`config.mk`:
```
export PLATFORM = asap7
export DESIGN_NAME = move_sequencer
export DESIGN_NICKNAME = d
export VERILOG_FILES = /design/src/rtl/move_sequencer_pkg.sv /design/src/rtl/move_sequencer_axis_tracker.sv /design/src/rtl/move_sequencer.sv
export SDC_FILE = /design/constraint.sdc
export NUM_CORES = 1
export LEC_CHECK = 0
export ABC_AREA = 1
export BUFFER_PORTS_ARGS = -buffer_cell BUFx2_ASAP7_75t_R
export CAP_MARGIN = 20
export CELL_PAD_IN_SITES_DETAIL_PLACEMENT = 2
export CELL_PAD_IN_SITES_GLOBAL_PLACEMENT = 2
export CORE_MARGIN = 1
export CORE_UTILIZATION = 25
export CORNER = TC
export CTS_BUF_LIST = BUFx8_ASAP7_75t_R
export DETAILED_ROUTE_END_ITERATION = 8
export PLACE_DENSITY = 0.68
export SETUP_SLACK_MARGIN = 40.0
export SYNTH_ARGS = -nofsm -noshare
export SYNTH_HDL_FRONTEND = slang
export SYNTH_SLANG_ARGS = --single-unit
```
`constraint.sdc`:
```
# times in ps, capacitances in fF
create_clock -name clk -period 450 [get_ports clk]
set_clock_uncertainty 15 [all_clocks]
set_input_delay 22.5 -clock clk [delete_from_list [all_inputs] [get_ports clk]]
set_output_delay 22.5 -clock clk [all_outputs]
set_load 5 [all_outputs]
```
`src/rtl/move_sequencer_pkg.sv`:
```
// Shared types and constants for the move sequencer and its per-axis trackers.
package move_sequencer_pkg;

    typedef enum logic [1:0] {
        IDLE      = 2'd0,
        CHUNK     = 2'd1,
        TRIGGER   = 2'd2,
        WAIT_DONE = 2'd3
    } move_sequencer_state_t;

    // Largest magnitude a signed step count of count_bits can carry symmetrically.
    function automatic int max_chunk(input int count_bits);
        return (1 << (count_bits - 1)) - 1;
    endfunction

endpackage

```
`src/rtl/move_sequencer_axis_tracker.sv`:
```
// One axis of the sequencer: committed position, remaining delta and the clamped chunk.
module seq_axis_tracker
    import move_sequencer_pkg::*;
#(
    parameter int POS_BITS   = 16,
    parameter int COUNT_BITS = 8
) (
    input  logic                         clk,
    input  logic                         reset,
    input  logic                         load_i,
    input  logic signed [POS_BITS-1:0]   target_i,
    input  logic                         commit_i,
    input  logic                         clear_i,
    output logic signed [POS_BITS-1:0]   pos_o,
    output logic signed [COUNT_BITS-1:0] chunk_o,
    output logic                         chunk_zero_o
);

    localparam int REM_BITS = POS_BITS + 1;
    localparam int MAX_C    = max_chunk(COUNT_BITS);
    localparam logic signed [REM_BITS-1:0]   MAX_REM = REM_BITS'(MAX_C);
    localparam logic signed [REM_BITS-1:0]   MIN_REM = -MAX_REM;
    localparam logic signed [COUNT_BITS-1:0] MAX_CV  = COUNT_BITS'(MAX_C);
    localparam logic signed [COUNT_BITS-1:0] MIN_CV  = -MAX_CV;

    logic signed [POS_BITS-1:0] pos_q, pos_d;
    logic signed [REM_BITS-1:0] rem_q, rem_d;
    logic signed [REM_BITS-1:0] chunk_ext;

    // Symmetric clamp: the most negative count code is never produced.
    always_comb begin
        chunk_o = rem_q[COUNT_BITS-1:0];
        if (rem_q > MAX_REM) begin
            chunk_o = MAX_CV;
        end else if (rem_q < MIN_REM) begin
            chunk_o = MIN_CV;
        end
        chunk_zero_o = (chunk_o == '0);
        chunk_ext    = {{(REM_BITS-COUNT_BITS){chunk_o[COUNT_BITS-1]}}, chunk_o};
    end

    always_comb begin
        pos_d = pos_q;
        rem_d = rem_q;
        if (clear_i) begin
            pos_d = '0;
        end else if (load_i) begin
            rem_d = {target_i[POS_BITS-1], target_i} - {pos_q[POS_BITS-1], pos_q};
        end else if (commit_i) begin
            pos_d = pos_q + chunk_ext[POS_BITS-1:0];
            rem_d = rem_q - chunk_ext;
        end
    end

    always_ff @(posedge clk) begin
        if (reset) begin
            pos_q <= '0;
            rem_q <= '0;
        end else begin
            pos_q <= pos_d;
            rem_q <= rem_d;
        end
    end

    assign pos_o = pos_q;

endmodule

```
`src/rtl/move_sequencer.sv`:
```
// Feeds absolute XY targets to the stepper as a series of bounded signed chunks.
module move_sequencer
    import move_sequencer_pkg::*;
#(
    parameter int POS_BITS   = 16,
    parameter int COUNT_BITS = 8
) (
    input  logic                         clk,
    input  logic                         reset,
    input  logic                         clk_en,
    input  logic                         cmd_valid,
    output logic                         cmd_ready,
    input  logic signed [POS_BITS-1:0]   cmd_x,
    input  logic signed [POS_BITS-1:0]   cmd_y,
    input  logic                         set_origin,
    output logic                         trigger,
    output logic signed [COUNT_BITS-1:0] num_steps_x,
    output logic signed [COUNT_BITS-1:0] num_steps_y,
    input  logic                         done,
    output logic signed [POS_BITS-1:0]   pos_x,
    output logic signed [POS_BITS-1:0]   pos_y,
    output logic                         busy,
    output move_sequencer_state_t        dbg_state
);

    // A target is taken on any clk where cmd_valid & cmd_ready & !set_origin;
    // cmd_ready depends only on state, never on cmd_valid.
    move_sequencer_state_t state_q, state_d;
    logic blank_q, blank_d;
    logic signed [COUNT_BITS-1:0] steps_x_q, steps_x_d, steps_y_q, steps_y_d;
    logic signed [COUNT_BITS-1:0] chunk_x, chunk_y;
    logic zero_x, zero_y;
    logic load, commit, clear;

    seq_axis_tracker #(.POS_BITS(POS_BITS), .COUNT_BITS(COUNT_BITS)) u_axis_x (
        .clk(clk), .reset(reset), .load_i(load), .target_i(cmd_x), .commit_i(commit),
        .clear_i(clear), .pos_o(pos_x), .chunk_o(chunk_x), .chunk_zero_o(zero_x)
    );

    seq_axis_tracker #(.POS_BITS(POS_BITS), .COUNT_BITS(COUNT_BITS)) u_axis_y (
        .clk(clk), .reset(reset), .load_i(load), .target_i(cmd_y), .commit_i(commit),
        .clear_i(clear), .pos_o(pos_y), .chunk_o(chunk_y), .chunk_zero_o(zero_y)
    );

    always_ff @(posedge clk) begin
        if (reset) begin
            state_q   <= IDLE;
            blank_q   <= 1'b0;
            steps_x_q <= '0;
            steps_y_q <= '0;
        end else begin
            state_q   <= state_d;
            blank_q   <= blank_d;
            steps_x_q <= steps_x_d;
            steps_y_q <= steps_y_d;
        end
    end

    always_comb begin
        state_d   = state_q;
        blank_d   = blank_q;
        steps_x_d = steps_x_q;
        steps_y_d = steps_y_q;
        case (state_q)
            IDLE: begin
                if (!set_origin && cmd_valid) state_d = CHUNK;
            end
            CHUNK: begin
                if (zero_x && zero_y) begin
                    state_d = IDLE;
                end else begin
                    state_d   = TRIGGER;
                    steps_x_d = chunk_x;
                    steps_y_d = chunk_y;
                end
            end
            TRIGGER: begin
                if (clk_en) begin
                    state_d = WAIT_DONE;
                    blank_d = 1'b1;
                end
            end
            WAIT_DONE: begin
                // The stepper still shows done on the tick right after it sees trigger.
                if (blank_q) begin
                    if (clk_en) blank_d = 1'b0;
                end else if (done) begin
                    state_d = CHUNK;
                end
            end
            default: state_d = IDLE;
        endcase
    end

    always_comb begin
        cmd_ready = (state_q == IDLE);
        busy      = (state_q != IDLE);
        trigger   = (state_q == TRIGGER);
        clear     = (state_q == IDLE) && set_origin;
        load      = (state_q == IDLE) && !set_origin && cmd_valid;
        commit    = (state_q == WAIT_DONE) && !blank_q && done;
    end

    assign num_steps_x = steps_x_q;
    assign num_steps_y = steps_y_q;
    assign dbg_state   = state_q;

endmodule

```
# After elaboration in Yosys (flattened, before gate mapping)
# Cells that the tools add are included.
# totals
reg_bits	85
inputBits	38
wordCells	67
# op_classes
n_addsub	6
magnitude_cmp	4
n_eq_ne	7
mux	18
n_bitwise	3
reduce_logical	21
# op_table
cell	n
2-to-1 mux 17 bit	4
greater-than comparator 17 x 8 -> 1 bit (second input constant)	2
less-than comparator 17 x 8 -> 1 bit (second input constant)	2
subtractor 16 x 16 -> 17 bit	2
subtractor 17 x 8 -> 17 bit	2
adder 16 bit	2
2-to-1 mux 8 bit	4
logical NOT 8 bit	2
2-to-1 mux 2 bit	5
case mux 2 bit (4 select lines)	1
AND reduction 2 bit	4
logical AND 1 bit	7
nonzero test 2 bit	3
equality test 2 bit (second input constant)	2
!= test 2 x 1 -> 1 bit (second input constant)	2
!= test 2 bit (second input constant)	2
AND reduction 4 bit	1
2-to-1 mux 1 bit	3
inverter 1 bit	3
equality test 2 x 1 -> 1 bit (second input constant)	1
logical NOT 1 bit	2
logical NOT 2 bit	1
case mux 1 bit (2 select lines)	1
OR reduction 2 bit	1

# Longest topological paths before layout
# Gate-level depths: netlist of the first run.
# logic_depth
word_depth	7
mapped_depth	15

# Modules after synthesis
# Synthesis of the first run repeated with hierarchy kept, for this count alone.
# hier_totals
hier_cells	1408
hier_area_um2	156.779
# by_module_without_submodules
mod	instances	cells_per_inst	area_per_inst_um2	seq_area_each_um2
seq_axis_tracker	2	643	69.984	9.623
move_sequencer	1	122	16.811	5.540

# Worst setup path after synthesis of the first run
# OpenSTA, ideal clock, no wires.
# synth_path
path_type	register to register
start	reg u_axis_y.rem_q[7]
end	reg u_axis_y.pos_q[12] (netlist: u_axis_y.pos_o[12])
setup_ps	20.6
arrival_ps	386.9
t_required_ps	414.4
setup_slack_ps	27.4
stages_incl_launch_ff	16
path_buffers	2
period_less_slack_ps	422.6
path_cell_list	DFFHQNx1 -> BUFx3 -> NOR2x1 -> NAND3x1 -> NOR2x1 -> AOI21x1 -> BUFx3 -> OAI21x1 -> INVx1 -> FAx1 -> AOI21x1 -> OAI21x1 -> OAI21x1 -> AOI21x1 -> OR2x2 -> AOI21x1
# synth_via
elab_chain_cells	4
word_cells_on_any_way	5
# synth_lines
element	line_no	source
from (decl)	move_sequencer_axis_tracker.sv:27	logic signed [REM_BITS-1:0] rem_q, rem_d;
from (signal assigned)	move_sequencer_axis_tracker.sv:61	rem_q <= rem_d;
less-than comparator 17 x 8 -> 1 bit	move_sequencer_axis_tracker.sv:35	end else if (rem_q < MIN_REM) begin
2-to-1 mux 8 bit	move_sequencer_axis_tracker.sv:35	
2-to-1 mux 8 bit (*)	move_sequencer_axis_tracker.sv:33	if (rem_q > MAX_REM) begin
adder 16 bit (*)	move_sequencer_axis_tracker.sv:50	pos_d = pos_q + chunk_ext[POS_BITS-1:0];
to (signal assigned)	move_sequencer_axis_tracker.sv:60	pos_q <= pos_d;
to (decl)	move_sequencer_axis_tracker.sv:26	logic signed [POS_BITS-1:0] pos_q, pos_d;
# Every way passes the cells marked *; elsewhere a longest branch is shown, timed or not.
# A chain may end at the register's enable or synchronous reset.

# Worst setup path in the final report of the first run
# layout_path
start	reg u_axis_x.rem_q[9]
end	reg u_axis_x.pos_q[10] (netlist: u_axis_x.pos_o[10])
# layout_via
elab_chain_cells	4
word_cells_on_any_way	5
# layout_lines
element	line_no
from (decl)	move_sequencer_axis_tracker.sv:27
from (signal assigned)	move_sequencer_axis_tracker.sv:61
less-than comparator 17 x 8 -> 1 bit	move_sequencer_axis_tracker.sv:35
2-to-1 mux 8 bit	move_sequencer_axis_tracker.sv:35
2-to-1 mux 8 bit (*)	move_sequencer_axis_tracker.sv:33
adder 16 bit (*)	move_sequencer_axis_tracker.sv:50
to (signal assigned)	move_sequencer_axis_tracker.sv:60
to (decl)	move_sequencer_axis_tracker.sv:26
# Marked as above.

==> run metrics, run 1 <==
status=completed; number of synthesized register bits=85; setup violators final=0; Sequential Power Share=0.159; hpwl dp=3.460 mm; Port Buf Inserts=90; FP Rows=90; synth unique cells=39; Initial DRT Pass Iterations=4; M3 WL post-DR=2.218 mm; global-route wire length before repair=6.629 mm; Pins Over Slew Limit=0; Synth Cell Area=150.4 µm²; M3 Use GR=0.1546; most common cell in the netlist=INVx1; Leak=0.1732 µW; number of global-route vias before repair=12.03k; Tightest Pin Transition=208.2 ps; DR iter-0 viols=90; WHS=6.457 ps; post-synth top area share=0.1648; final WL=4.475 mm; WL M2=~2 mm; crit path DAT=439 ps; period utilization=0.9089; CP Launch Type=register; VDD IR max=2.488 mV; largest net degree at the start of global routing=55; Routed wire per std cell=2.490 µm; CTS tree=built; chip width=about 27 µm; Sw Share=0.4961; via/cell ratio=6.904; Hold Path Class=input port to register; CTS clk-pin slew, worst paths=19 ps; GR Layer Usage M2=0.1813; core area=594.4 µm²; die area=slightly above 700 µm²; Inst Count DP=about 1.7k; sequential element share of the synthesized area=0.1648; WS Path Type=register to register; H-tree levels=3; ANT nets after route=0; Power Density=11960 nW/µm²; NumNets Final=approximately 1.7k; gpl congestion=between 0.5 and 0.6; M4 WL post-DR=around 170 µm; P&R area growth vs syn=18.92%; CP max FO=6; Synth top cells by count=207 x INVx1, 162 x AOI21x1, 123 x AO21x1; RSZ-0062 raised after global routing=true; GR Util M4=0.01260; Switch Pwr=about 1100 µW; placed inst area=163.3 µm²; sum of negative setup slack=0 ps; worst path required time=about 480 ps; Worst R2R Path Depth=14; synth warn=1; Antenna Cells=0; clock share of power=0.080; Final Hold Fails=0; residual DRC count=0; Fmax=2445 MHz; Post-synth top flop=DFFHQNx1; non-filler cells in the finished layout=1797; via count=12.41k; Clock Latency Late Sink=58 ps; Total GRT Usage=0.07552; grt ovf=0; Die Ht=roughly 27 µm; Post-Syn Area per Cell=0.1086 µm²; syn_nets=1428; clock buffer depth=2; hold path depth=5; share of layout cells above drive strength 1=0.4063; min Tclk post-route=409.0 ps; Crit. End Element=register; Root Driver=BUFx8; synthesized instance count=1385; grt peak-use layer=M2; Max Cap Violations=0; IO Pins=91; CTS sink count=85; ranking of synthesized cells by area=DFFHQNx1 16%, AOI21x1 13%, OAI21x1 8.6%; Yosys top cell by area=DFFHQNx1; Slew Limit Headroom=0.3495; CTS Buf Count=9; Initial Util=0.2530; ys async rst share=0; fin area=178.8 µm²; Logic pwr share=0.761; cell-internal power=1078 µW
power by group through the flow:
stage          combinational [µW]  sequential (µW)  clock [µW]
3_5_place_dp                 1410              352           0
6_report                     1630              340         171
5_1_grt                      1710              343         181
3_3_place_gp                 1400              352           0
4_1_cts                      1490              340         174
2_1_floorplan                1170              350           0
path summary, 6_finish.rpt:
kind / startpoint / endpoint / slack (ps)
worst max-delay path: u_axis_x.rem_q[9] / u_axis_x.pos_o[10] / 41
worst min-delay path: cmd_y[15] / u_axis_y.rem_q[15] / 6
worst max register to register: u_axis_x.rem_q[9] / u_axis_x.pos_o[10] / 41
worst min register to register: num_steps_x[0] / num_steps_x[0] / 40
state kept, by name (all words and copies together) (netlist names):
register	flops
blank_q	1
u_axis_y.pos_o	16
u_axis_x.pos_o	16
num_steps_y	8
dbg_state	2
num_steps_x	8
u_axis_y.rem_q	17
u_axis_x.rem_q	17
stage by stage:
| step | power (µW) | utilization | worst slack, ps |
|---|---|---|---|
| global route | 2230 | 0.3008 | 24.53 |
| global placement | 1749 | 0.2746 | 16.80 |
| CTS | 2008 | 0.2874 | 37.42 |
| finish | 2139 | 0.3008 | 40.98 |
| floorplan | 1525 | - | 36.63 |
| detailed placement | 1760 | 0.2746 | 13.64 |
final cells by class:
cell class / count / area [µm²]
Clock inverter: 5 / 0.3353
Multi-Input combinational cell: 1035 / 113.7
Fill cell: 3423 / 415.6
Inverter: 213 / 9.710
Timing Repair Buffer: 269 / 23.24
Tap cell: 180 / 5.249
Clock buffer: 10 / 1.750
Sequential cell: 85 / 24.83
what timing repair did:
action                     4_1_cts  5_1_grt
setup buffers                   45       71
setup endpoints to repair       53       56
hold endpoints to repair         1        0
resized for setup               33       39
hold buffers                     1        0
pin swaps                       37       94
gates cloned                     0        2
logic make-up (layout without fill, tap and decap cells):
| kind of cell | count (synthesis) | count (layout) | share of synthesized area |
|---|---|---|---|
| XOR/XNOR | 98 | 98 | 0.1047 |
| flip-flops | 85 | 85 | 0.1648 |
| AO/OA/AOI/OAI | 510 | 510 | 0.3671 |
| adder cells (fa/ha/maj) | 8 | 8 | 0.009405 |
| buffers and inverters | 265 | 497 | 0.09211 |
| AND/OR/NAND/NOR | 419 | 419 | 0.2619 |
placed cells by master, fill, tap and decap left out, drive strengths merged:
master	instances
AOI221	4
NOR2	117
OA22	1
AOI21	162
INV	218
FA	5
OAI21	111
AO221	1
AOI22	3
OA21	93
NAND2	109
OA211	6
BUF	279
AOI211	1
MAJ	3
AO21	123
AO22	3
AND4	6
OR3	12
XNOR2	29
AND2	108
XOR2	69
OR2	13
AND3	22
NAND3	21
OR4	1
NOR3	10
OAI22	2
DFFHQN	85
critical path, cell delays in order, from the launching register on:
cell      delay (ps)
DFFHQNx1          57
BUFx3             27
AND2x2            24
AOI21x1           25
NOR2x2            35
NAND2x2           26
NAND2x2           15
XOR2x2            45
NOR2x2            19
INVx2             16
NOR2x1            15
NAND3x1           16
NAND2x1           15
OR2x2             25
AOI21x1           11
metal layers:
metal	part of all wire	vias up
M1	-	4952
M2	0.45	7076
M3	0.50	307
M4	0.038	71
M5	0.018	0
M6	0	0
M7	0	-
No activity file was read; power rests on OpenSTA's default activity.
==> run 2: changes to the inputs <==
Clock period 450 ps to 390 ps, I/O delays scaled along.
==> run 2 against run 1 <==
  * Fmax about the same
  * Design area rose by 7.4%
  * Clock power increased by 29%
  * Global-route usage rose by 0.35 points
  * Sequential power rose by 14%
  * First-iteration DRC count rose by 93%
  * Critical path depth grew 1
  * The run now ends with setup timing unresolved
  * Routed wire length grew 2.1%
==> run metrics, run 2 (synthesis gave the netlist of run 1 again) <==
Initial DRT Pass Iterations=3 (-1); CTS sink count=85 (unchanged); Total GRT Usage=0.07904 (+0.003513); filler instances=3524 (+3.0%); hold path depth=5 (unchanged); Power Density=14360 nW/µm² (+20%); Worst R2R Path Depth=15 (+1); failing checks=setup timing; Tightest Pin Transition=160.6 ps (-47.52 ps); global-route wire length before repair=7.043 mm (+6.2%); clock buffer depth=2 (unchanged); core area=594.4 µm² (unchanged); Initial Util=0.2530 (unchanged); Pins Over Slew Limit=0 (unchanged); most common cell after layout, fill and taps aside=BUFx3; Max Cap Violations=0 (unchanged); Largest regs=u_axis_x.rem_q (17), u_axis_y.rem_q (17); WL M2=1.954 mm (-2.4%); via count=12.97k (+4.5%); WS Path Type=register to register; ANT nets after route=0 (unchanged); Final Core Density=0.3230 (+0.02220); FP Rows=90 (unchanged); Reg area=24.79 µm² (-0.18%); CTS clk-pin slew, worst paths=22 ps (+3 ps); Antenna Cells=0 (unchanged); period utilization=1.049 (+0.1403); CP Launch Type=register; DR iter-0 viols=174 (+93%); M3 WL post-DR=2.357 mm (+6.3%); Crit. End Element=register; Clock Latency Late Sink=61 ps (+2 ps); NumNets Final=1772 (+7.0%); WHS=5.332 ps (-1.125 ps); area of the multi-input gates=115.2 µm² (+1.3%); residual DRC count=0 (unchanged); Routed wire per std cell=2.387 µm (-4.2%); Slew Limit Headroom=0.4980 (+0.1485); Worst Hold Path EP=u_axis_x.rem_q[15]; CP max FO=6 (unchanged); via/cell ratio=6.776 (-1.9%); Crit path top cell by count=AOI21x1; VDD IR max=2.907 mV (+17%); total power=2758 µW (+29%); grt ovf=0 (unchanged); cells along the critical path=AND2x2 -> AOI21x1 -> NOR2x2 -> BUFx6f -> NAND2x2 -> BUFx3 -> OAI21x1 -> NAND2x1 -> NOR2x1 -> AOI21x1 -> BUFx6f -> OAI21x1 -> AOI21x1 -> OAI21x1 -> AOI21x1; Crit-path slowest cell=DFFHQNx1; Leak=0.1937 µW (+12%); setup slack after layout=-19.19 ps (-60.17 ps); HP Start=cmd_x[15]; crit path DAT=445 ps (+6 ps); most frequent cells in the layout=263 x BUFx3, 189 x INVx1, 162 x AOI21x1; RR Endpoint=u_axis_y.rem_q[11]; gpl congestion=0.5619 (-1.7%); status=complete, but fails checks; P&R area growth vs syn=27.69%; Die Ht=26.53 µm (unchanged); Root Driver=BUFx8; number of global-route vias before repair=13.20k (+9.7%); die area=703.6 µm² (unchanged); r2r setup slk=-19 ps (-60 ps); H-tree levels=3 (unchanged); IO Pins=91 (unchanged); RSZ-0062 raised after global routing=true; largest net degree at the start of global routing=55 (unchanged); reg-to-reg critical path startpoint=u_axis_y.rem_q[11]; worst path required time=426 ps (-54 ps); chip width=26.53 µm (unchanged); CTS Buf Count=9 (unchanged); min Tclk post-route=409.2 ps (+0.1711 ps); share of layout cells above drive strength 1=0.4596 (+0.05332); setup violators final=59 (+59); Port Buf Inserts=90 (unchanged); final WL=4.568 mm (+2.1%); Critical Path Max Stage Delay=66 ps (+9 ps); Final Hold Fails=0 (unchanged); Hold Path Class=input port to register; M4 WL post-DR=178 µm (+3.5%); hpwl dp=3.669 mm (+6.0%); Fmax=2444 MHz (about the same); CTS tree=built
## run 2: changes by cell type in the layout (fill, tap and decap cells not counted), moves of 4 or more
cell | previous run | this run
NAND2x1 | 88 | 82
INVx2 | 12 | 18
BUFx3 | 158 | 263
INVx1 | 198 | 189
BUFx6f | 17 | 26
INVx6 | 1 | 5
NAND2x2 | 21 | 27
## run 2: per-stage QoR
step / TNS, ps / setup slack (ps) / instances / instance area (µm²)
CTS: -251.6 / -16.11 / 1884 / 187.8
global placement: -634.0 / -24.32 / 1832 / 179.0
finish: -526.1 / -19.19 / 1914 / 192.0
global route: -1451 / -34.02 / 1914 / 192.0
floorplan: -412.2 / -23.11 / 1385 / 151.1
detailed placement: -950.4 / -29.48 / 1832 / 179.0
## run 2: metal layers
layer / global-route usage / up-vias / share of wire
M3: 0.1708 / 301 / 0.52
M4: 0.01326 / 56 / 0.039
M1: - / 5180 / -
M5: 0.01414 / 0 / 0.017
M7: 0 / - / 0
M2: 0.1813 / 7432 / 0.43
M6: 0 / 0 / 0
## run 2: what timing repair did
action | in CTS | in global routing
setup buffers | 30 | 30
hold buffers | 3 | 0
endpoints found under the hold margin | 3 | 0
setup endpoints to repair | 75 | 76
gates cloned | 3 | 0
pin swaps | 124 | 125
resized for setup | 56 | 34
## run 2: how the worst max path moves through the flow
stage	start	endpoint	slack, ps	cells past startpoint
after detailed placement	u_axis_x.rem_q[9]	u_axis_x.rem_q[12]	-29	15
final	u_axis_y.rem_q[11]	u_axis_y.rem_q[11]	-19	15
after global placement	u_axis_x.rem_q[10]	u_axis_x.rem_q[12]	-24	15
after global routing	u_axis_y.rem_q[13]	u_axis_y.rem_q[11]	-34	15
after floorplan	u_axis_y.rem_q[11]	u_axis_y.pos_o[8]	-23	12
after CTS	u_axis_y.pos_o[5]	u_axis_y.rem_q[15]	-16	14
## run 2: layout make-up
cell class / count / area share
clock buffers: 9 / 0.008200
clock inverters: 7 / 0.006226
inverters: 213 / 0.05125
multi-input cells: 1035 / 0.5997
flip-flops and latches: 85 / 0.1291
well taps: 180 / 0.02733
repair buffers: 385 / 0.1782
## run 2: worst max-delay path: cells and delay by family, from the launching register on
kind | cells | cell delay [ps]
and+or+nand+nor | 5 | 117
buffers and inverters | 3 | 72
AOI/OAI and AO/OA | 7 | 125
DFF | 1 | 66
## run 2: power by group
part / switching [µW] / internal [µW] / leakage [µW]
combinational: 1150 / 994 / 0.172
clock: 128 / 92.0 / 0.00320
sequential: 44.3 / 345 / 0.0189
==> run 3: changes to the inputs <==
Settings changed: RECOVER_POWER set to 100.
==> run 3 against run 2 <==
  * The flow still finishes with violations (setup timing)
  * Clock power about the same
  * Sequential share of layout area about the same
  * Final cell count unchanged
  * Core utilization decreased by 0.083 points
  * Setup slack improved by 0.36 ps
  * Hold slack about the same
  * Critical path type unchanged
  * Largest power group unchanged
==> run metrics, run 3 (synthesis gave the netlist of run 1 again) <==
status=complete, but fails checks; failing checks=setup timing; RSZ-0062 raised after global routing=true; global-route wire length before repair=7.043 mm (unchanged); CTS clk-pin slew, worst paths=22 ps (about the same); Routed wire per std cell=2.388 µm (about the same); Max Cap Violations=0 (unchanged); CP max FO=6 (unchanged); VDD IR max=2.919 mV (+0.43%); reg-to-reg critical path startpoint=u_axis_y.rem_q[11]; Final Hold Fails=0 (unchanged); IO Pins=91 (unchanged); Total GRT Usage=0.07904 (unchanged); filler instances=3541 (+0.48%); CTS sink count=85 (unchanged); fin area=191.5 µm² (-0.26%); WS Path Type=register to register; FP Rows=90 (unchanged); crit path DAT=449 ps (+4 ps); Initial Util=0.2530 (unchanged); Antenna Cells=0 (unchanged); Port Buf Inserts=90 (unchanged); Largest regs=u_axis_x.rem_q (17), u_axis_y.rem_q (17); total power=2751 µW (-0.24%); setup slack after layout=-18.84 ps (+0.3561 ps); min Tclk post-route=408.8 ps (-0.3561 ps); CTS tree=built; P&R area growth vs syn=27.36%; CP Launch Type=register; share of layout cells above drive strength 1=0.4585 (-0.001153); WHS=5.341 ps (+0.009110 ps); die area=703.6 µm² (unchanged); Root Driver=BUFx8; period utilization=1.048 (about the same); residual DRC count=0 (unchanged); number of global-route vias before repair=13.20k (unchanged); setup violators final=59 (unchanged); grt ovf=0 (unchanged); Initial DRT Pass Iterations=3 (unchanged); placed inst area=179.0 µm² (unchanged); NumNets Final=1772 (unchanged); clock buffer depth=2 (unchanged); via/cell ratio=6.778 (about the same); Fmax=2446 MHz (about the same); chip width=26.53 µm (unchanged); most frequent cells in the layout=237 x BUFx3, 191 x INVx1, 162 x AOI21x1; HP Start=cmd_x[15]; worst path required time=430 ps (+4 ps); sum of negative setup slack=-516.6 ps (+9.546 ps); most common cell after layout, fill and taps aside=BUFx3; gpl congestion=0.5619 (unchanged); Power Density=14360 nW/µm² (about the same); Crit. End Element=register; Pins Over Slew Limit=0 (unchanged); CTS Buf Count=9 (unchanged); hpwl dp=3.669 mm (unchanged); worst setup path start=u_axis_y.rem_q[11]; ANT nets after route=0 (unchanged); Die Ht=26.53 µm (unchanged); Clock Latency Late Sink=61 ps (about the same); Tightest Pin Transition=161.0 ps (+0.3882 ps); via count=12.97k (+0.039%); Slew Limit Headroom=0.4968 (-0.001213); core area=594.4 µm² (unchanged); DR iter-0 viols=179 (+2.9%); Hold Path Class=input port to register; final WL=4.570 mm (about the same); largest net degree at the start of global routing=55 (unchanged); H-tree levels=3 (unchanged); Leak=0.1917 µW (-1.0%)
-- run 3: changes by cell type in the layout (fill, tap and decap cells not counted) --
cell	delta
BUFx3	-26
INVx1	+2
BUFx2	+27
INVx2	-1
INVx3	-1
BUFx6f	-1
-- run 3: worst max-delay path: stages, from the launching register on --
cell	delay [ps]
DFFHQNx1	66
AND2x2	31
AOI21x1	27
NOR2x2	30
BUFx2	30
NAND2x2	17
NAND2x2	16
BUFx3	23
NAND2x2	12
NAND2x1	13
BUFx3	25
NAND2x2	12
NOR2x1	13
NAND3x1	27
NAND2x1	15
AOI21x1	15
AOI21x1	13
-- run 3: layer usage --
metal / global-route usage / vias to the layer above / wire length [µm]
M7: 0 / - / 0
M6: 0 / 0 / 0
M5: 0.01414 / 0 / 77
M4: 0.01326 / 56 / 178
M3: 0.1708 / 310 / 2359
M2: 0.1813 / 7428 / 1955
M1: - / 5180 / -
-- run 3: final cells by class --
cell class / count / area, µm² / share of cell area
inverters: 213 / 9.798 / 0.05116
flip-flops and latches: 85 / 24.79 / 0.1294
repair buffers: 385 / 33.77 / 0.1763
clock buffers: 9 / 1.575 / 0.008222
multi-input cells: 1035 / 115.2 / 0.6012
well taps: 180 / 5.249 / 0.02741
clock inverters: 7 / 1.196 / 0.006242
-- run 3: report_power, final --
group	switching [µW]	leakage [µW]	internal, µW
sequential	44.1	0.0189	345
combinational	1150	0.170	989
clock	128	0.00320	92.0
-- run 3: worst paths after layout --
check / to / slack, ps / cells after the start
hold reg to reg: num_steps_y[0] / 37 / 1
hold / removal: u_axis_x.rem_q[15] / 5 / 5
setup reg to reg: u_axis_y.pos_o[9] / -19 / 16
setup / recovery: u_axis_y.pos_o[9] / -19 / 16
-- run 3: repair_timing --
action	in CTS	in global routing
hold buffers	3	0
setup buffers	30	30
endpoints found under the hold margin	3	0
endpoints found under the setup margin	75	76
gates resized for setup	56	34
gates cloned	3	0
pin swaps	124	125
-- run 3: metrics by stage --
stage	worst slack, ps	instances	util
3_5_place_dp	-29.48	1832	0.3012
4_1_cts	-16.11	1884	0.3160
3_3_place_gp	-24.32	1832	0.3012
5_1_grt	-32.86	1914	0.3222
6_report	-18.84	1914	0.3222
2_1_floorplan	-23.11	1385	-
